This design was run with modified .lib files in place of the original ASAP7 PDK's. Gate delays, capacitances and power were changed (see the excerpt below), so these are not the results of the original ASAP7. The PDK's .lef, .gds and wire RC files are unchanged.

[src/rtl/ram_copy_dma_if.sv]
// rtl/ram_copy_dma_if.sv - RAM port bundle between the copy engine (master) and the 32x32 RAM (slave)
interface ram_copy_dma_if #(
  parameter int AW = 5,
  parameter int DW = 32
);
  logic          cen;
  logic          wen;
  logic [AW-1:0] addr;
  logic [DW-1:0] din;
  logic [DW-1:0] dout;

  modport master (output cen, output wen, output addr, output din, input dout);
  modport slave  (input cen, input wen, input addr, input din, output dout);
endinterface

[src/rtl/ram_copy_dma.sv]
// rtl/ram_copy_dma.sv - in-RAM block copy engine, 2 cycles/word; optional running checksum under RAM_COPY_CSUM_EN
module ram_copy_dma #(
  parameter int AW = 5,
  parameter int DW = 32,
  parameter int LW = 6
) (
  input  logic          clk,
  input  logic          reset_n,
  input  logic          start,
  input  logic [AW-1:0] src_addr,
  input  logic [AW-1:0] dst_addr,
  input  logic [LW-1:0] len,
  output logic          busy,
  output logic          done,
  ram_copy_dma_if.master ram
`ifdef RAM_COPY_CSUM_EN
  , output logic [DW-1:0] csum
`endif
);

  typedef enum logic [1:0] {S_IDLE, S_RD, S_WR, S_DONE} state_t;

  state_t        state_q, state_d;
  logic [AW-1:0] src_q, src_d;
  logic [AW-1:0] dst_q, dst_d;
  logic [LW-1:0] len_q, len_d;
  logic [LW-1:0] cnt_q, cnt_d;
  logic [LW-1:0] cnt_inc;
  logic          cen_c, wen_c;
  logic [AW-1:0] addr_c;
  logic [DW-1:0] din_c;
  logic          busy_c, done_c;
`ifdef RAM_COPY_CSUM_EN
  logic [DW-1:0] csum_q, csum_d;
`endif

  assign cnt_inc = cnt_q + LW'(1);

  // State and latched copy arguments; everything returns to zero/IDLE on reset
  always_ff @(posedge clk) begin
    if (!reset_n) begin
      state_q <= S_IDLE;
      src_q   <= '0;
      dst_q   <= '0;
      len_q   <= '0;
      cnt_q   <= '0;
`ifdef RAM_COPY_CSUM_EN
      csum_q  <= '0;
`endif
    end else begin
      state_q <= state_d;
      src_q   <= src_d;
      dst_q   <= dst_d;
      len_q   <= len_d;
      cnt_q   <= cnt_d;
`ifdef RAM_COPY_CSUM_EN
      csum_q  <= csum_d;
`endif
    end
  end

  // Next state plus RAM strobes decoded from the current state; reset silences the RAM port at once
  always_comb begin
    state_d = state_q;
    src_d   = src_q;
    dst_d   = dst_q;
    len_d   = len_q;
    cnt_d   = cnt_q;
    cen_c   = 1'b0;
    wen_c   = 1'b0;
    addr_c  = '0;
    din_c   = '0;
    busy_c  = (state_q != S_IDLE);
    done_c  = 1'b0;
`ifdef RAM_COPY_CSUM_EN
    csum_d  = csum_q;
`endif
    case (state_q)
      S_IDLE: begin
        if (start) begin
          src_d   = src_addr;
          dst_d   = dst_addr;
          len_d   = len;
          cnt_d   = '0;
          state_d = (len == '0) ? S_DONE : S_RD;
`ifdef RAM_COPY_CSUM_EN
          csum_d  = '0;
`endif
        end
      end
      S_RD: begin
        cen_c   = 1'b1;
        addr_c  = src_q + cnt_q[AW-1:0];
        state_d = S_WR;
      end
      S_WR: begin
        // The word read in RD is on dout now, so it is written straight back out
        cen_c   = 1'b1;
        wen_c   = 1'b1;
        addr_c  = dst_q + cnt_q[AW-1:0];
        din_c   = ram.dout;
        cnt_d   = cnt_inc;
        state_d = (cnt_inc == len_q) ? S_DONE : S_RD;
`ifdef RAM_COPY_CSUM_EN
        csum_d  = csum_q + ram.dout;
`endif
      end
      S_DONE: begin
        done_c  = 1'b1;
        state_d = S_IDLE;
      end
      default: state_d = S_IDLE;
    endcase
    if (!reset_n) begin
      cen_c  = 1'b0;
      wen_c  = 1'b0;
      addr_c = '0;
      din_c  = '0;
      busy_c = 1'b0;
      done_c = 1'b0;
    end
  end

  assign ram.cen  = cen_c;
  assign ram.wen  = wen_c;
  assign ram.addr = addr_c;
  assign ram.din  = din_c;
  assign busy     = busy_c;
  assign done     = done_c;
`ifdef RAM_COPY_CSUM_EN
  assign csum     = csum_q;
`endif

endmodule
[src/flat_wrapper.sv]
// flat-port wrapper written by rule: the top's interface ports become plain ports
module ram_copy_dma_flat 
#(
  parameter int AW = 5,
  parameter int DW = 32,
  parameter int LW = 6
)
  (clk, reset_n, start, src_addr, dst_addr, len, busy, done, ram_cen, ram_wen, ram_addr, ram_din, ram_dout);
  ram_copy_dma_if #(.AW(AW), .DW(DW)) ram_i ();
  input  logic clk;
  input  logic reset_n;
  input  logic start;
  input  logic [AW-1:0] src_addr;
  input  logic [AW-1:0] dst_addr;
  input  logic [LW-1:0] len;
  output logic busy;
  output logic done;
  output wire logic [$bits(ram_i.cen)-1:0] ram_cen;
  output wire logic [$bits(ram_i.wen)-1:0] ram_wen;
  output wire logic [$bits(ram_i.addr)-1:0] ram_addr;
  output wire logic [$bits(ram_i.din)-1:0] ram_din;
  input wire logic [$bits(ram_i.dout)-1:0] ram_dout;
  assign ram_cen = ram_i.cen;
  assign ram_wen = ram_i.wen;
  assign ram_addr = ram_i.addr;
  assign ram_din = ram_i.din;
  assign ram_i.dout = ram_dout;
  ram_copy_dma #(.AW(AW), .DW(DW), .LW(LW)) u_core (.clk(clk), .reset_n(reset_n), .start(start), .src_addr(src_addr), .dst_addr(dst_addr), .len(len), .busy(busy), .done(done), .ram(ram_i));
endmodule
[config.mk]
export PLATFORM = asap7
export DESIGN_NAME = ram_copy_dma_flat
export DESIGN_NICKNAME = d
export VERILOG_FILES = /design/src/rtl/ram_copy_dma_if.sv /design/src/rtl/ram_copy_dma.sv /design/src/flat_wrapper.sv
export SDC_FILE = /design/constraint.sdc
export NUM_CORES = 1
export LEC_CHECK = 0
export BC_NLDM_LIB_FILES = /design/modified/asap7sc7p5t_AO_RVT_FF_nldm_211120.lib /design/modified/asap7sc7p5t_INVBUF_RVT_FF_nldm_220122.lib /design/modified/asap7sc7p5t_OA_RVT_FF_nldm_211120.lib /design/modified/asap7sc7p5t_SIMPLE_RVT_FF_nldm_211120.lib /design/modified/asap7sc7p5t_SEQ_RVT_FF_nldm_220123.lib
export BUFFER_PORTS_ARGS = -buffer_cell BUFx2_ASAP7_75t_R
export CAP_MARGIN = 10
export CORE_AREA = 1 1 8.3 9.9
export CORNER = BC
export CTS_CLUSTER_SIZE = 28
export DETAILED_ROUTE_END_ITERATION = 8
export DIE_AREA = 0 0 9.3 10.9
export HOLD_SLACK_MARGIN = 15.0
export PLACE_DENSITY_LB_ADDON = 0.12
export SYNTH_ARGS = -nofsm -noshare
export SYNTH_HDL_FRONTEND = slang
export SYNTH_SLANG_ARGS = --single-unit
[constraint.sdc]
# times in ps, capacitances in fF
create_clock -name clk -period 160 [get_ports clk]
set_clock_uncertainty 15 [all_clocks]
set_input_delay 16 -clock clk [delete_from_list [all_inputs] [get_ports clk]]
set_output_delay 16 -clock clk [all_outputs]
set_load 1 [all_outputs]
[asap7_excerpts/config.mk]
# Some lines of asap7/config.mk
# The design's config.mk overrides what is set with ?=.
export DONT_USE_CELLS          = *x1p*_ASAP7* *xp*_ASAP7*
export DONT_USE_CELLS          += SDF* ICG*
export IO_PLACER_H             ?= M4
export IO_PLACER_V             ?= M5
export PLACE_DENSITY ?= 0.60
export MIN_ROUTING_LAYER       ?= M2
export MIN_CLK_ROUTING_LAYER   ?= M4
export MAX_ROUTING_LAYER       ?= M7
[asap7_excerpts/tech.lef]
# Some lines of asap7/lef/asap7_tech_1x_201209.lef
LAYER M1
  TYPE ROUTING ;
  DIRECTION VERTICAL ;
  PITCH 0.036 ;
  WIDTH 0.018 ;
END M1
LAYER M2
  TYPE ROUTING ;
  DIRECTION HORIZONTAL ;
  WIDTH 0.018 ;
  PITCH 0.045 0.036 ;
END M2
LAYER M3
  TYPE ROUTING ;
  DIRECTION VERTICAL ;
  PITCH 0.036 ;
  WIDTH 0.018 ;
END M3
LAYER M4
  TYPE ROUTING ;
  DIRECTION HORIZONTAL ;
  PITCH 0.048 ;
  WIDTH 0.024 ;
END M4
LAYER M5
  TYPE ROUTING ;
  DIRECTION VERTICAL ;
  PITCH 0.048 ;
  WIDTH 0.024 ;
END M5
LAYER M6
  TYPE ROUTING ;
  DIRECTION HORIZONTAL ;
  PITCH 0.064 ;
  WIDTH 0.032 ;
END M6
LAYER M7
  TYPE ROUTING ;
  DIRECTION VERTICAL ;
  PITCH 0.064 ;
  WIDTH 0.032 ;
  TYPE ROUTING ;
  DIRECTION VERTICAL ;
END M7
# Some lines of asap7/lef/asap7sc7p5t_28_R_1x_220121a.lef
SITE asap7sc7p5t
  CLASS CORE ;
  SIZE 0.054 BY 0.270 ;
END asap7sc7p5t
[asap7_excerpts/setRC.tcl]
# Some lines of asap7/setRC.tcl
# kohm/um and fF/um, for estimates until the routed wires are extracted.
set_layer_rc -layer M2 -resistance 4.62311E-02 -capacitance 1.84542E-01
set_layer_rc -layer M3 -resistance 3.63251E-02 -capacitance 1.53955E-01
set_layer_rc -layer M4 -resistance 2.03083E-02 -capacitance 1.89434E-01
set_layer_rc -layer M5 -resistance 1.93005E-02 -capacitance 1.71593E-01
set_layer_rc -layer M6 -resistance 1.18619E-02 -capacitance 1.76146E-01
set_layer_rc -layer M7 -resistance 1.25311E-02 -capacitance 1.47030E-01
set_wire_rc -signal -resistance 3.23151E-02 -capacitance 1.73323E-01
set_wire_rc -clock -resistance 5.13971E-02 -capacitance 1.44549E-01
[asap7_excerpts/modified/cells.lib]
/* modified .lib (not the original values) */
/* Excerpt of the modified library that the flow read. Cells: for some kinds of gate, the type with
   the most instances after synthesis of run 1. It also covers part of the worst setup path after
   synthesis of run 1. Delay tables are given for some arcs of that path, cut to the rows and
   columns near its slews and loads. Where several tables fit an arc's edges, the slowest sets its
   delay; tables that set no delay on this path are left out. Further tables are examples, with
   their first few index points only. All files have the units and conditions of the first. Other
   cells, attributes and tables are omitted. */
/* /design/modified/asap7sc7p5t_AO_RVT_FF_nldm_211120.lib (modified) */
library (asap7sc7p5t_AO_RVT_FF_nldm_211120) {
  delay_model : table_lookup;
  capacitive_load_unit (1,ff);
  leakage_power_unit : "1pW";
  time_unit : "1ps";
  voltage_unit : "1V";
  nom_voltage : 0.77;
  lu_table_template (delay_template_7x7_x1) {
    variable_1 : input_net_transition;
    variable_2 : total_output_net_capacitance;
  }
  cell (AO21x1_ASAP7_75t_R) {
    area : 0.08748;
    leakage_power () {
      value : 45.9285;
    }
    pin (Y) {
      direction : output;
      function : "(A1 * A2) + (B)";
    }
    pin (A1) {
      direction : input;
      capacitance : 0.626208;
    }
    pin (A2) {
      direction : input;
      capacitance : 0.640515;
    }
    pin (B) {
      direction : input;
      capacitance : 0.640808;
    }
  }
  cell (AO21x2_ASAP7_75t_R) {
    area : 0.10206;
    pin (Y) {
      direction : output;
      function : "(A1 * A2) + (B)";
      timing () {
        related_pin : "B";
        timing_sense : positive_unate;
        timing_type : combinational;
        when : "(!A1 * A2)";
        cell_fall (delay_template_7x7_x1) {
          index_1 ("5, 10, 20");
          index_2 ("1.44, 2.88");
          values ( \
            "13.8157, 15.7031", \
            "14.6722, 16.5662", \
            "16.3817, 18.2626" \
          );
        }
      }
    }
    pin (A1) {
      direction : input;
      capacitance : 0.625831;
    }
    pin (A2) {
      direction : input;
      capacitance : 0.641914;
    }
    pin (B) {
      direction : input;
      capacitance : 0.642169;
    }
  }
}
/* /design/modified/asap7sc7p5t_INVBUF_RVT_FF_nldm_220122.lib (modified) */
library (asap7sc7p5t_INVBUF_RVT_FF_nldm_211120) {
  lu_table_template (delay_template_7x7_x1) {
    variable_1 : input_net_transition;
    variable_2 : total_output_net_capacitance;
  }
  cell (BUFx2_ASAP7_75t_R) {
    area : 0.0729;
    leakage_power () {
      value : 61.7548;
    }
    pin (Y) {
      direction : output;
      function : "A";
      timing () {
        related_pin : "A";
        timing_sense : positive_unate;
        timing_type : combinational;
        cell_rise (delay_template_7x7_x1) {
          index_1 ("5, 10");
          index_2 ("1.44, 2.88");
          values ( \
            "9.11143, 10.7535", \
            "10.2062, 11.8441" \
          );
        }
      }
    }
    pin (A) {
      direction : input;
      capacitance : 0.507797;
    }
  }
  cell (INVx1_ASAP7_75t_R) {
    area : 0.04374;
    leakage_power () {
      value : 19.5697;
    }
    pin (Y) {
      direction : output;
      function : "!A";
    }
    pin (A) {
      direction : input;
      capacitance : 0.60167;
    }
  }
  cell (INVx5_ASAP7_75t_R) {
    area : 0.10206;
    pin (Y) {
      direction : output;
      function : "!A";
      timing () {
        related_pin : "A";
        timing_sense : negative_unate;
        timing_type : combinational;
        cell_fall (delay_template_7x7_x1) {
          index_1 ("20, 40");
          index_2 ("5.76, 11.52");
          values ( \
            "8.92944, 12.6167", \
            "11.3318, 16.2517" \
          );
        }
      }
    }
    pin (A) {
      direction : input;
      capacitance : 2.84101;
    }
  }
}
/* /design/modified/asap7sc7p5t_OA_RVT_FF_nldm_211120.lib (modified) */
library (asap7sc7p5t_OA_RVT_FF_nldm_211120) {
  lu_table_template (delay_template_7x7_x1) {
    variable_1 : input_net_transition;
    variable_2 : total_output_net_capacitance;
  }
  power_lut_template (power_template_7x7_x1) {
    variable_1 : input_transition_time;
    variable_2 : total_output_net_capacitance;
  }
  cell (OA211x2_ASAP7_75t_R) {
    area : 0.11664;
    leakage_power () {
      value : 73.6129;
    }
    pin (Y) {
      direction : output;
      function : "(A1 * B * C) + (A2 * B * C)";
      timing () {
        related_pin : "C";
        timing_sense : positive_unate;
        timing_type : combinational;
        when : "(A1 * A2 * B)";
        cell_fall (delay_template_7x7_x1) {
          index_1 ("10, 20");
          index_2 ("1.44, 2.88");
          values ( \
            "18.9226, 20.8483", \
            "21.0879, 23.0168" \
          );
        }
      }
      internal_power () {
        related_pin : "C";
        when : "(!A1 * A2 * B)";
        rise_power (power_template_7x7_x1) {
          index_1 ("5, 10");
          index_2 ("1.44, 2.88");
          values ( \
            "0.420856, 0.431858", \
            "0.416953, 0.427582" \
          );
        }
      }
    }
    pin (A1) {
      direction : input;
      capacitance : 0.725162;
    }
    pin (A2) {
      direction : input;
      capacitance : 0.764361;
    }
    pin (B) {
      direction : input;
      capacitance : 0.585603;
    }
    pin (C) {
      direction : input;
      capacitance : 0.59933;
    }
  }
}
/* /design/modified/asap7sc7p5t_SIMPLE_RVT_FF_nldm_211120.lib (modified) */
library (asap7sc7p5t_SIMPLE_RVT_FF_nldm_250407) {
  lu_table_template (delay_template_7x7) {
    variable_1 : input_net_transition;
    variable_2 : total_output_net_capacitance;
  }
  power_lut_template (power_template_7x7) {
    variable_1 : input_transition_time;
    variable_2 : total_output_net_capacitance;
  }
  cell (AND2x2_ASAP7_75t_R) {
    area : 0.08748;
    cell_leakage_power : 42.0392;
    leakage_power () {
      value : 42.0392;
    }
    pin (Y) {
      direction : output;
      function : "(A * B)";
      internal_power () {
        related_pin : "B";
        rise_power (power_template_7x7) {
          index_1 ("5, 10, 20");
          index_2 ("1.44, 2.88");
          values ( \
            "0.692969, 0.71611", \
            "0.68249, 0.702718", \
            "0.669304, 0.681815" \
          );
        }
      }
    }
    pin (A) {
      direction : input;
      capacitance : 0.689943;
    }
    pin (B) {
      direction : input;
      capacitance : 0.703953;
    }
  }
  cell (AND4x1_ASAP7_75t_R) {
    area : 0.10206;
    pin (Y) {
      direction : output;
      function : "(A * B * C * D)";
      timing () {
        related_pin : "B";
        timing_sense : positive_unate;
        timing_type : combinational;
        cell_fall (delay_template_7x7) {
          index_1 ("10, 20");
          index_2 ("0.72, 1.44, 2.88");
          values ( \
            "10.8891, 12.5481, 15.5711", \
            "13.2299, 14.9331, 17.9872" \
          );
        }
      }
    }
    pin (A) {
      direction : input;
      capacitance : 0.80226;
    }
    pin (B) {
      direction : input;
      capacitance : 0.748908;
    }
    pin (C) {
      direction : input;
      capacitance : 0.746775;
    }
    pin (D) {
      direction : input;
      capacitance : 0.768668;
    }
  }
  cell (NAND2x1_ASAP7_75t_R) {
    area : 0.08748;
    cell_leakage_power : 67.9112;
    leakage_power () {
      value : 67.9112;
    }
    pin (Y) {
      direction : output;
      function : "(!A) + (!B)";
      timing () {
        related_pin : "A";
        timing_sense : negative_unate;
        timing_type : combinational;
        cell_rise (delay_template_7x7) {
          index_1 ("5, 10");
          index_2 ("0.72, 1.44, 2.88");
          values ( \
            "4.65296, 5.85432, 8.18958", \
            "5.63639, 6.84492, 9.19608" \
          );
        }
      }
    }
    pin (A) {
      direction : input;
      capacitance : 0.992662;
    }
    pin (B) {
      direction : input;
      capacitance : 0.994106;
    }
  }
  cell (NOR2x1_ASAP7_75t_R) {
    area : 0.08748;
    cell_leakage_power : 34.4047;
    leakage_power () {
      value : 34.4047;
    }
    pin (Y) {
      direction : output;
      function : "(!A * !B)";
      timing () {
        related_pin : "A";
        timing_sense : negative_unate;
        timing_type : combinational;
        cell_rise (delay_template_7x7) {
          index_1 ("5, 10");
          index_2 ("0.72, 1.44");
          values ( \
            "4.87375, 6.23068", \
            "5.74918, 7.14942" \
          );
        }
      }
    }
    pin (A) {
      direction : input;
      capacitance : 1.05676;
    }
    pin (B) {
      direction : input;
      capacitance : 1.07106;
    }
  }
  cell (OR3x1_ASAP7_75t_R) {
    area : 0.08748;
    cell_leakage_power : 62.6138;
    leakage_power () {
      value : 62.6138;
    }
    pin (Y) {
      direction : output;
      function : "(A) + (B) + (C)";
    }
    pin (A) {
      direction : input;
      capacitance : 0.666769;
    }
    pin (B) {
      direction : input;
      capacitance : 0.625451;
    }
    pin (C) {
      direction : input;
      capacitance : 0.659193;
    }
  }
  cell (OR4x1_ASAP7_75t_R) {
    area : 0.10206;
    pin (Y) {
      direction : output;
      function : "(A) + (B) + (C) + (D)";
      timing () {
        related_pin : "A";
        timing_sense : positive_unate;
        timing_type : combinational;
        cell_fall (delay_template_7x7) {
          index_1 ("5, 10, 20, 40");
          index_2 ("1.44, 2.88, 5.76");
          values ( \
            "25.8034, 30.7482, 39.0639", \
            "26.9093, 31.8429, 40.1581", \
            "29.7345, 34.6631, 42.9851", \
            "34.9618, 39.9791, 48.395" \
          );
        }
      }
    }
    pin (A) {
      direction : input;
      capacitance : 0.670069;
    }
    pin (B) {
      direction : input;
      capacitance : 0.625918;
    }
    pin (C) {
      direction : input;
      capacitance : 0.624581;
    }
    pin (D) {
      direction : input;
      capacitance : 0.643052;
    }
  }
  cell (XNOR2x2_ASAP7_75t_R) {
    area : 0.16038;
    cell_leakage_power : 104.968;
    leakage_power () {
      value : 104.968;
    }
    pin (Y) {
      direction : output;
      function : "(A * B) + (!A * !B)";
      timing () {
        related_pin : "A";
        timing_sense : non_unate;
        timing_type : combinational;
        cell_rise (delay_template_7x7) {
          index_1 ("5, 10");
          index_2 ("1.44, 2.88, 5.76");
          values ( \
            "11.6118, 12.8815, 15.1612", \
            "12.2588, 13.5316, 15.8089" \
          );
        }
      }
    }
    pin (A) {
      direction : input;
      capacitance : 0.984838;
    }
    pin (B) {
      direction : input;
      capacitance : 0.923049;
    }
  }
}
/* /design/modified/asap7sc7p5t_SEQ_RVT_FF_nldm_220123.lib (modified) */
library (asap7sc7p5t_SEQ_RVT_FF_nldm_220123) {
  lu_table_template (delay_template_7x7) {
    variable_1 : input_net_transition;
    variable_2 : total_output_net_capacitance;
  }
  power_lut_template (passive_power_template_7x1) {
    variable_1 : input_transition_time;
  }
  cell (DFFHQNx1_ASAP7_75t_R) {
    area : 0.2916;
    leakage_power () {
      value : 88.9118;
    }
    pin (QN) {
      direction : output;
      function : "IQN";
      timing () {
        related_pin : "CLK";
        timing_sense : non_unate;
        timing_type : rising_edge;
        cell_rise (delay_template_7x7) {
          index_1 ("5, 10, 20");
          index_2 ("5.76, 11.52");
          values ( \
            "45.4516, 59.4949", \
            "46.8242, 60.879", \
            "49.0941, 63.1363" \
          );
        }
      }
    }
    pin (CLK) {
      direction : input;
      capacitance : 0.495909;
      internal_power () {
        when : "(!D * !QN)";
        fall_power (passive_power_template_7x1) {
          index_1 ("5, 10, 20");
          values ( \
            "0.722639, 0.716806, 0.711614" \
          );
        }
      }
    }
    pin (D) {
      direction : input;
      capacitance : 0.590282;
    }
    ff (IQN,IQNN) {
      clocked_on : "CLK";
      next_state : "!D";
    }
  }
}
The following results are with the modified .lib, not the original.
== The excerpt's cells in the synthesized netlist of run 1 ==
Instances and area
  AND2x2: count 38, area of all instances 3.324 um2
  DFFHQNx1: count 24, area of all instances 6.998 um2
  OA211x2: count 21, area of all instances 2.449 um2
  NAND2x1: count 19, area of all instances 1.662 um2
  AO21x1: count 14, area of all instances 1.225 um2
  BUFx2: count 12, area of all instances 0.875 um2
  XNOR2x2: count 8, area of all instances 1.283 um2
  INVx1: count 8, area of all instances 0.350 um2
  OR3x1: count 6, area of all instances 0.525 um2
  NOR2x1: count 4, area of all instances 0.350 um2
  AND4x1: count 3, area of all instances 0.306 um2
  OR4x1: count 3, area of all instances 0.306 um2
  AO21x2: count 1, area of all instances 0.102 um2
  INVx5: count 1, area of all instances 0.102 um2
  other types (17): count 50, area of all instances 5.832 um2
  total: count 212, area of all instances 25.690 um2

== Worst setup path after synthesis of run 1, arc by arc ==
No wires, ideal clock.
Start of the path
  path kind: reg-to-output
  clock arrival at the launching flip-flop: 0.0 ps
Arcs
  DFFHQNx1: pins CLK -> QN, transitions rise -> rise, input transition 0.0 ps, load 5.79 fF, cell delay 44.2 ps, output arrival 44.2 ps
  INVx5: pins A -> Y, transitions rise -> fall, input transition 37.1 ps, load 7.49 fF, cell delay 12.4 ps, output arrival 56.6 ps
  OR4x1: pins A -> Y, transitions fall -> fall, input transition 15.5 ps, load 1.83 fF, cell delay 29.8 ps, output arrival 86.4 ps
  OA211x2: pins C -> Y, transitions fall -> fall, input transition 16.4 ps, load 1.18 fF, cell delay 20.0 ps, output arrival 106.3 ps
  AO221x1: pins C -> Y, transitions fall -> fall, input transition 7.0 ps, load 1.70 fF, cell delay 18.8 ps, output arrival 125.1 ps
  AND4x1: pins B -> Y, transitions fall -> fall, input transition 10.3 ps, load 0.64 fF, cell delay 10.8 ps, output arrival 135.9 ps
  AO21x2: pins B -> Y, transitions fall -> fall, input transition 5.2 ps, load 1.00 fF, cell delay 13.3 ps, output arrival 149.2 ps
At the end point
  arrival time: 149.2 ps
  required time: 129.0 ps
  setup slack: -20.2 ps

The following results are with the modified .lib, not the original.
==> results.sh, run 1 <==
export IMPL_antenna_left=0
export IMPL_path_class="reg2out"
export IMPL_clock_path_buffers=2
export IMPL_cp_slowest_stage_delay_ps=43
export IMPL_coreArea_sq_um=62.5
export IMPL_m2_length_um=304
export IMPL_finalCritPeriodShare_pct=130
export IMPL_first_pass_iters=4
export IMPL_setup_slack_ps=-48.0
export IMPL_critPathLaunchType="flop"
export IMPL_rows=32
export IMPL_ys_warn_count=1
export IMPL_synth_seq_cells=24
export IMPL_area_delta_synth_final_pct=93.7
export IMPL_slew_viol_final=0
export IMPL_hold_path_class="in2reg"
export IMPL_max_slew_margin_pct=85.8
export IMPL_finalCriticalPeriod_ps=208
export IMPL_synth_top_cell_area_share_pct=27.2
export IMPL_clockRootBuffer="BUFx2"
export IMPL_portBuffers=91
export IMPL_max_freq_mhz=4810
export IMPL_worstPathArrival_ps=177
export IMPL_worst_slew_pin_slew_ps=45.5
export IMPL_grt_first_pass_wirelength_um=1270
export IMPL_p_leak_nw=27.3
export IMPL_end_kind="output port"
export IMPL_final_common_cell="BUFx2"
export IMPL_wl_m3_um=383
export IMPL_ys_seq_area_share_pct=27.2
export IMPL_synth_top_cell_by_area="DFFHQNx1"
export IMPL_start_util_pct=41.1
export IMPL_clk_latency_ps=26
export IMPL_totalWireLength_um=789
export IMPL_die_h_um=10.9
export IMPL_dpl_hpwl_um=502
export IMPL_cts_tree="done"
export IMPL_vdd_drop_max_v=0.00476
export IMPL_grt_overflow=0
export IMPL_drv_cap=0
export IMPL_finalWeightedCongestion=0.523
export IMPL_powerDensity_nw_per_um2=14900
export IMPL_wl_m4_um=86
export IMPL_clk_pin_slew_ps=23
export IMPL_violations="setup timing"
export IMPL_synth_area_sq_um=25.7
export IMPL_path_cells="INVx5 -> OR4x1 -> OA211x2 -> AO221x1 -> AND4x1 -> AO21x2 -> BUFx3"
export IMPL_crit_fanout=3
export IMPL_drtIter0Drc=77
export IMPL_n_antenna_cell=0
export IMPL_vias=2737
export IMPL_place_area_sq_um=36.7
export IMPL_cts_max_level=1
export IMPL_clock_sinks=24
export IMPL_avgSynthCellArea_sq_um=0.121
export IMPL_grt_max_degree=22
export IMPL_synth_area_top_cells="DFFHQNx1, AND2x2, OA211x2"
export IMPL_final_cell_area_sq_um=49.8
export IMPL_dieArea_sq_um=101
export IMPL_worstPathRequired_ps=129
export IMPL_fp_dieW_um=9.30
export IMPL_synth_cell_type_count=31
export IMPL_first_global_vias=2622
export IMPL_netlist_instances=212
export IMPL_rsz0062_at_grt="yes"
export IMPL_wire_per_inst_um=1.63
export IMPL_hold_viol_final=0
export IMPL_setup_violations=62
export IMPL_placed_cells=391
export IMPL_layout_nets=473
export IMPL_total_power_uw=744
export IMPL_synthesis_nets=263
export IMPL_grt_usage_pct=9.40
export IMPL_status="finished with violations"
export IMPL_final_cell_mix="BUFx2, BUFx6f, BUFx3"
export IMPL_crit_path_top_delay_cell="DFFHQNx2"
export IMPL_via_per_inst=5.64
export IMPL_drc_errors=0
export IMPL_cts_made_buffers=3
export IMPL_io_pins=92
export IMPL_finalNonFillerCells=485
export IMPL_drive_gt1_share_pct=77.4
worst max-delay path: cells and delay by family (launching register included):
family / cells / cell delay (ps)
buffers and inverters: 2 / 15
AO/OA/AOI/OAI: 3 / 53
flip-flops: 1 / 43
AND/OR/NAND/NOR: 2 / 40
layout make-up:
type                            count  area, sq um
Fill cell                         263         12.8
Multi-Input combinational cell    159         19.0
Sequential cell                    24         7.01
Timing Repair Buffer              224         21.0
Tap cell                           64         1.87
Clock buffer                        4        0.335
Inverter                           10        0.539
timing repair:
action	CTS	global route
setup endpoints to repair	59	62
hold buffers	70	0
endpoints found under the hold margin	21	0
gates cloned	5	0
setup buffers	7	12
resized for setup	115	33
pin swaps	21	26
through the flow:
step / utilization [%] / hold slack, ps / setup slack [ps] / TNS, ps
floorplan: - / 6.19 / -16.0 / -39.7
global placement: 58.8 / 14.2 / -16.6 / -311
detailed placement: 58.8 / 14.3 / -17.9 / -357
CTS: 76.1 / 17.2 / -46.8 / -1491
global route: 79.6 / 18.2 / -51.6 / -2000
finish: 79.6 / 17.3 / -48.0 / -1727
kinds of logic (layout without fill, tap and decap cells):
| family | count (synthesis) | in the layout | share of synthesized area (%) |
|---|---|---|---|
| compound gates | 54 | 54 | 22.8 |
| simple gates | 91 | 91 | 32.7 |
| flops | 24 | 24 | 27.2 |
| xor+xnor | 14 | 14 | 8.80 |
| buf+inv | 29 | 238 | 8.40 |
final timing paths:
| check | start | to | slack, ps | cells after the start |
|---|---|---|---|---|
| max | u_core.state_q[0] | ram_addr[4] | -48 | 7 |
| min | dst_addr[4] | u_core.dst_q[4] | 17 | 6 |
| max reg2reg | u_core.state_q[1] | u_core.len_q[4] | -20 | 9 |
| min reg2reg | u_core.cnt_q[5] | u_core.cnt_q[5] | 29 | 2 |
layer usage:
layer | global-route usage (%) | share of wire [%]
M7 | 0 | 0
M6 | 0 | 0
M5 | 1.47 | 1.8
M4 | 2.86 | 11
M3 | 19.6 | 49
M2 | 21.4 | 39
state kept, by name (all words and copies together), names as in the netlist:
register and cells:
u_core.state_q 2, u_core.cnt_q 6, u_core.dst_q 5, u_core.src_q 5, u_core.len_q 6
where the power goes:
part | internal, mW | switching, mW | total (mW)
Combinational | 0.246 | 0.123 | 0.369
Sequential | 0.246 | 0.0156 | 0.262
Clock | 0.0436 | 0.0686 | 0.112
synth_stat cells, drive strengths merged:
cell type and count:
OAI21 3, AOI21 1, XOR2 5, AO32 2, OA21 9, OA211 21, OR2 4, AO221 2
BUF 19, OR4 3, NOR3 3, OR3 6, NAND2 19, AND2 38, XNOR2 9, AND4 3
DFFHQN 24, AND3 10, NOR2 5, INV 10, AO21 15, AOI211 1
(Power assumes the default switching activity.)
==> inputs of run 2 (changes only) <==
--- a/config.mk
+++ b/config.mk
@@ -10,6 +10,7 @@
 export CAP_MARGIN = 10
 export CORE_AREA = 1 1 8.3 9.9
 export CORNER = BC
+export CTS_BUF_LIST = BUFx8_ASAP7_75t_R
 export CTS_CLUSTER_SIZE = 28
 export DETAILED_ROUTE_END_ITERATION = 8
 export DIE_AREA = 0 0 9.3 10.9
The following results are with the modified .lib, not the original.
==> results.sh, run 2 (same netlist as run 1, synthesis figures left out) <==
export IMPL_setup_tns_ps=-1550
export IMPL_worstPathArrival_ps=174
export IMPL_regArea_sq_um=7.01
export IMPL_finalNonFillerCells=480
export IMPL_cts_made_buffers=3
export IMPL_layout_nets=468
export IMPL_combinationalPowerShare_pct=43.8
export IMPL_io_pins=92
export IMPL_status="finished with violations"
export IMPL_rsz0062_at_grt="yes"
export IMPL_coreArea_sq_um=62.5
export IMPL_drtIter0Drc=57
export IMPL_worst_slew_pin_slew_ps=46.0
export IMPL_grt_usage_pct=9.46
export IMPL_portBuffers=91
export IMPL_busiest_layer="M2"
export IMPL_area_delta_synth_final_pct=89.4
export IMPL_grt_first_pass_wirelength_um=1260
export IMPL_final_common_cell="BUFx2"
export IMPL_critPathLaunchType="flop"
export IMPL_clock_sinks=24
export IMPL_cts_max_level=1
export IMPL_dpl_hpwl_um=502
export IMPL_dieArea_sq_um=101
export IMPL_finalCriticalPeriod_ps=205
export IMPL_antenna_left=0
export IMPL_switching_share_pct=25.5
export IMPL_grt_max_degree=22
export IMPL_finalCritPeriodShare_pct=128
export IMPL_use_m3_pct=19.5
export IMPL_max_slew_margin_pct=85.6
export IMPL_wire_per_inst_um=1.63
export IMPL_grt_overflow=0
export IMPL_crit_fanout=3
export IMPL_clk_latency_ps=25
export IMPL_setup_violations=62
export IMPL_final_cell_area_sq_um=48.7
export IMPL_hold_viol_final=0
export IMPL_violations="setup timing"
export IMPL_seq_power_share_pct=32.5
export IMPL_place_area_sq_um=36.7
export IMPL_totalWireLength_um=780
export IMPL_finalWeightedCongestion=0.523
export IMPL_slew_viol_final=0
export IMPL_multi_input_area_sq_um=18.5
export IMPL_clk_pin_slew_ps=10
export IMPL_p_leak_nw=26.3
export IMPL_p_int_uw=607
export IMPL_end_kind="output port"
export IMPL_pre_cts_slack_ps=-17.9
export IMPL_wl_m3_um=381
export IMPL_vdd_drop_max_v=0.00591
export IMPL_hold_path_class="in2reg"
export IMPL_n_antenna_cell=0
export IMPL_max_freq_mhz=4870
export IMPL_powerDensity_nw_per_um2=16700
export IMPL_final_cell_mix="BUFx2, BUFx3, BUFx6f"
export IMPL_reg_top3="u_core.cnt_q (6), u_core.len_q (6)"
export IMPL_via_per_inst=5.65
export IMPL_power_switching_uw=207
export IMPL_drc_errors=0
export IMPL_m2_length_um=306
export IMPL_rows=32
export IMPL_clock_path_buffers=2
export IMPL_drive_gt1_share_pct=77.2
export IMPL_drv_cap=0
export IMPL_placed_cells=391
export IMPL_fin_util_pct=77.8
export IMPL_r2r_slack_ps=-17
export IMPL_fillerInstances=269
export IMPL_path_class="reg2out"
export IMPL_fp_dieW_um=9.30
export IMPL_clockRootBuffer="BUFx8"
export IMPL_setup_slack_ps=-45.3
export IMPL_use_m2_pct=21.4
export IMPL_clkPwrFrac_pct=23.7
export IMPL_worstPathRequired_ps=129
export IMPL_wl_m4_um=75
export IMPL_vias=2712
export IMPL_cts_tree="done"
export IMPL_die_h_um=10.9
export IMPL_start_util_pct=41.1
export IMPL_first_pass_iters=4
export IMPL_first_global_vias=2620
export IMPL_use_m4_pct=2.86
run 2: cell count changes in the layout (fill, tap and decap cells not counted), sizes merged:
cell	previous run	this run
BUF	228	223
run 2: power groups by stage:
stage	logic (mW)	clock network, mW	registers [mW]
after global routing	0.369	0.198	0.266
final	0.356	0.193	0.265
after detailed placement	0.271	0	0.269
after CTS	0.338	0.192	0.264
after global placement	0.269	0	0.269
after floorplan	0.196	0	0.268
run 2: per-layer routing:
layer | part of all wire, % | vias up
M3 | 49 | 159
M6 | 0 | 0
M2 | 39 | 1407
M1 | - | 1127
M7 | 0 | -
M4 | 9.6 | 19
M5 | 2.1 | 0
run 2: path summary, 6_finish.rpt:
kind	start	to	cells after the start
hold / removal	start	u_core.state_q[0]	5
hold reg to reg	u_core.cnt_q[5]	u_core.cnt_q[5]	2
setup reg to reg	u_core.state_q[1]	u_core.len_q[1]	9
setup / recovery	u_core.state_q[0]	ram_addr[4]	7
run 2: layout make-up:
cell class                      instances  share of cell area [%]
Clock buffer                            4                    1.44
Tap cell                               64                    3.84
Sequential cell                        24                    14.4
Timing Repair Buffer                  219                    41.1
Multi-Input combinational cell        159                    38.1
Inverter                               10                    1.11
run 2: critical path, cell delays in order, from the launching register on:
cell and delay, ps:
DFFHQNx2 41, INVx5 6, OR4x1 29, OA211x2 21
AO221x1 19, AND4x1 11, AO21x2 13, BUFx3 8
run 2: per-stage QoR:
stage	total power [mW]	hold WS, ps
CTS	0.794	15.2
global placement	0.539	14.2
global route	0.832	16.0
detailed placement	0.540	14.3
floorplan	0.464	6.19
finish	0.815	15.7
run 2: timing repair:
action / 4_1_cts / 5_1_grt
gates cloned: 5 / 0
hold buffers: 69 / 0
hold endpoints to repair: 21 / 0
setup buffers: 5 / 11
pin swaps: 18 / 18
setup endpoints to repair: 59 / 61
resized for setup: 104 / 24
==> inputs of run 3 (changes only) <==
==> constraint.sdc (replaced) <==
# times in ps, capacitances in fF
create_clock -name clk -period 240 [get_ports clk]
set_clock_uncertainty 15 [all_clocks]
set_input_delay 24 -clock clk [delete_from_list [all_inputs] [get_ports clk]]
set_output_delay 24 -clock clk [all_outputs]
set_load 1 [all_outputs]
The following results are with the modified .lib, not the original.
==> results.sh, run 3 (same netlist as run 1, synthesis figures left out) <==
export IMPL_status="complete, no violations"
export IMPL_clk_pin_slew_ps=10
export IMPL_path_cells="INVx5 -> OR4x1 -> OA211x2 -> AO221x1 -> AND4x1 -> AO21x2 -> BUFx2"
export IMPL_first_pass_iters=3
export IMPL_die_h_um=10.9
export IMPL_drtIter0Drc=60
export IMPL_grt_first_pass_wirelength_um=968
export IMPL_cp_slowest_stage_delay_ps=40
export IMPL_finalWeightedCongestion=0.507
export IMPL_wire_per_inst_um=1.47
export IMPL_holdPathEnd="u_core.src_q[4]"
export IMPL_n_antenna_cell=0
export IMPL_fp_dieW_um=9.30
export IMPL_reg2regPathDepth=7
export IMPL_portBuffers=91
export IMPL_dpl_hpwl_um=462
export IMPL_hold_path_class="in2reg"
export IMPL_p_leak_nw=16.5
export IMPL_r2r_start="u_core.cnt_q[0]"
export IMPL_p_int_uw=344
export IMPL_finalCritPeriodShare_pct=92.1
export IMPL_min_from="src_addr[4]"
export IMPL_start_util_pct=41.1
export IMPL_path_buf_inv=2
export IMPL_max_freq_mhz=4520
export IMPL_drv_cap=0
export IMPL_slew_viol_final=0
export IMPL_hold_depth=5
export IMPL_r2r_end="u_core.state_q[1]"
export IMPL_grt_usage_pct=7.06
export IMPL_power_switching_uw=119
export IMPL_end_kind="output port"
export IMPL_cp_top_family="compound AO/OA/AOI/OAI gates"
export IMPL_busiest_layer="M2"
export IMPL_path_class="reg2out"
export IMPL_io_pins=92
export IMPL_finalCriticalPeriod_ps=221
export IMPL_drive_gt1_share_pct=69.9
export IMPL_cts_tree="done"
export IMPL_hold_slack_ps=20.6
export IMPL_final_common_cell="BUFx2"
export IMPL_via_per_inst=5.63
export IMPL_seq_power_share_pct=38.0
export IMPL_rows=32
export IMPL_critPathLaunchType="flop"
export IMPL_setup_violations=0
export IMPL_worst_slew_pin_slew_ps=54.5
export IMPL_final_cell_mix="BUFx2, AND2x2, DFFHQNx1"
export IMPL_coreArea_sq_um=62.5
export IMPL_drc_errors=0
export IMPL_multi_input_area_sq_um=16.5
export IMPL_post_cts_resized=0
export IMPL_combinationalPowerShare_pct=39.1
export IMPL_cts_setup_buffers=0
export IMPL_use_m4_pct=3.02
export IMPL_vdd_drop_max_v=0.00324
export IMPL_dieArea_sq_um=101
export IMPL_first_global_vias=2148
export IMPL_clkPwrFrac_pct=22.9
export IMPL_r2r_slack_ps=65
export IMPL_crit_path_top_delay_cell="DFFHQNx1"
export IMPL_clock_path_buffers=2
export IMPL_powerDensity_nw_per_um2=12400
export IMPL_regArea_sq_um=7.00
export IMPL_use_m2_pct=15.8
export IMPL_grt_max_degree=40
export IMPL_hold_viol_final=0
export IMPL_vias=2301
export IMPL_grt_overflow=0
export IMPL_fillerInstances=362
export IMPL_layout_nets=398
export IMPL_antenna_left=0
export IMPL_worstPathRequired_ps=201
export IMPL_max_slew_margin_pct=83.0
export IMPL_area_delta_synth_final_pct=45.6
export IMPL_use_m3_pct=13.7
export IMPL_clk_latency_ps=24
export IMPL_reg_top3="u_core.cnt_q (6), u_core.len_q (6)"
export IMPL_worstPathArrival_ps=182
export IMPL_setup_tns_ps=0
export IMPL_rsz0062_at_grt="no"
export IMPL_totalWireLength_um=600
export IMPL_clock_sinks=24
export IMPL_cts_max_level=1
export IMPL_crit_fanout=10
export IMPL_clockRootBuffer="BUFx8"
export IMPL_switching_share_pct=25.8
export IMPL_cts_made_buffers=3
run 3: power groups by stage:
stage                     combinational, mW  clock [mW]  sequential, mW
after floorplan                       0.129           0           0.179
after global routing                  0.188       0.110           0.177
after detailed placement              0.158           0           0.180
final                                 0.181       0.106           0.176
after CTS                             0.181       0.107           0.176
after global placement                0.157           0           0.180
run 3: what timing repair did:
| item | CTS | global route |
|---|---|---|
| setup endpoints to repair | 0 | 0 |
| hold buffers | 52 | 0 |
| hold endpoints to repair | 19 | 0 |
run 3: cell type report:
class,instances,share of cell area [%]
timing repair buffer,149,29.3
inverter,10,1.40
tap,64,4.99
sequential,24,18.7
clock buffer,3,1.40
multi-input combinational,159,44.2
run 3: how the worst max path moves through the flow:
stage / startpoint / to / cells after the start / slack, ps
CTS: u_core.state_q[1] / ram_addr[4] / 7 / 20
global placement: u_core.state_q[0] / ram_addr[4] / 7 / 47
global route: u_core.state_q[0] / ram_addr[4] / 7 / 13
floorplan: u_core.state_q[0] / ram_addr[4] / 6 / 52
finish: u_core.state_q[0] / ram_addr[4] / 7 / 19
detailed placement: u_core.state_q[1] / ram_addr[4] / 7 / 46
run 3: through the flow:
step | utilization (%) | instances | area (sq um) | power, mW | setup WS [ps]
2_1_floorplan | - | 212 | 25.7 | 0.307 | 51.8
3_3_place_gp | 52.9 | 354 | 33.1 | 0.337 | 47.3
3_5_place_dp | 52.9 | 354 | 33.1 | 0.338 | 45.9
4_1_cts | 59.8 | 409 | 37.4 | 0.464 | 19.6
5_1_grt | 59.8 | 409 | 37.4 | 0.475 | 13.4
6_report | 59.8 | 409 | 37.4 | 0.463 | 19.0
run 3: worst register-to-register path: stages, from the launching register on:
cell	delay, ps
DFFHQNx1	36
BUFx3	16
OR3x1	28
OR2x6	25
NOR2x2	8
XNOR2x1	9
AND4x1	20
OA21x2	11
run 3: routing by layer:
metal / part of all wire [%] / wire [um]
M5: 3.0 / 18
M6: 0 / 0
M4: 12 / 71
M7: 0 / 0
M2: 41 / 243
M3: 45 / 267
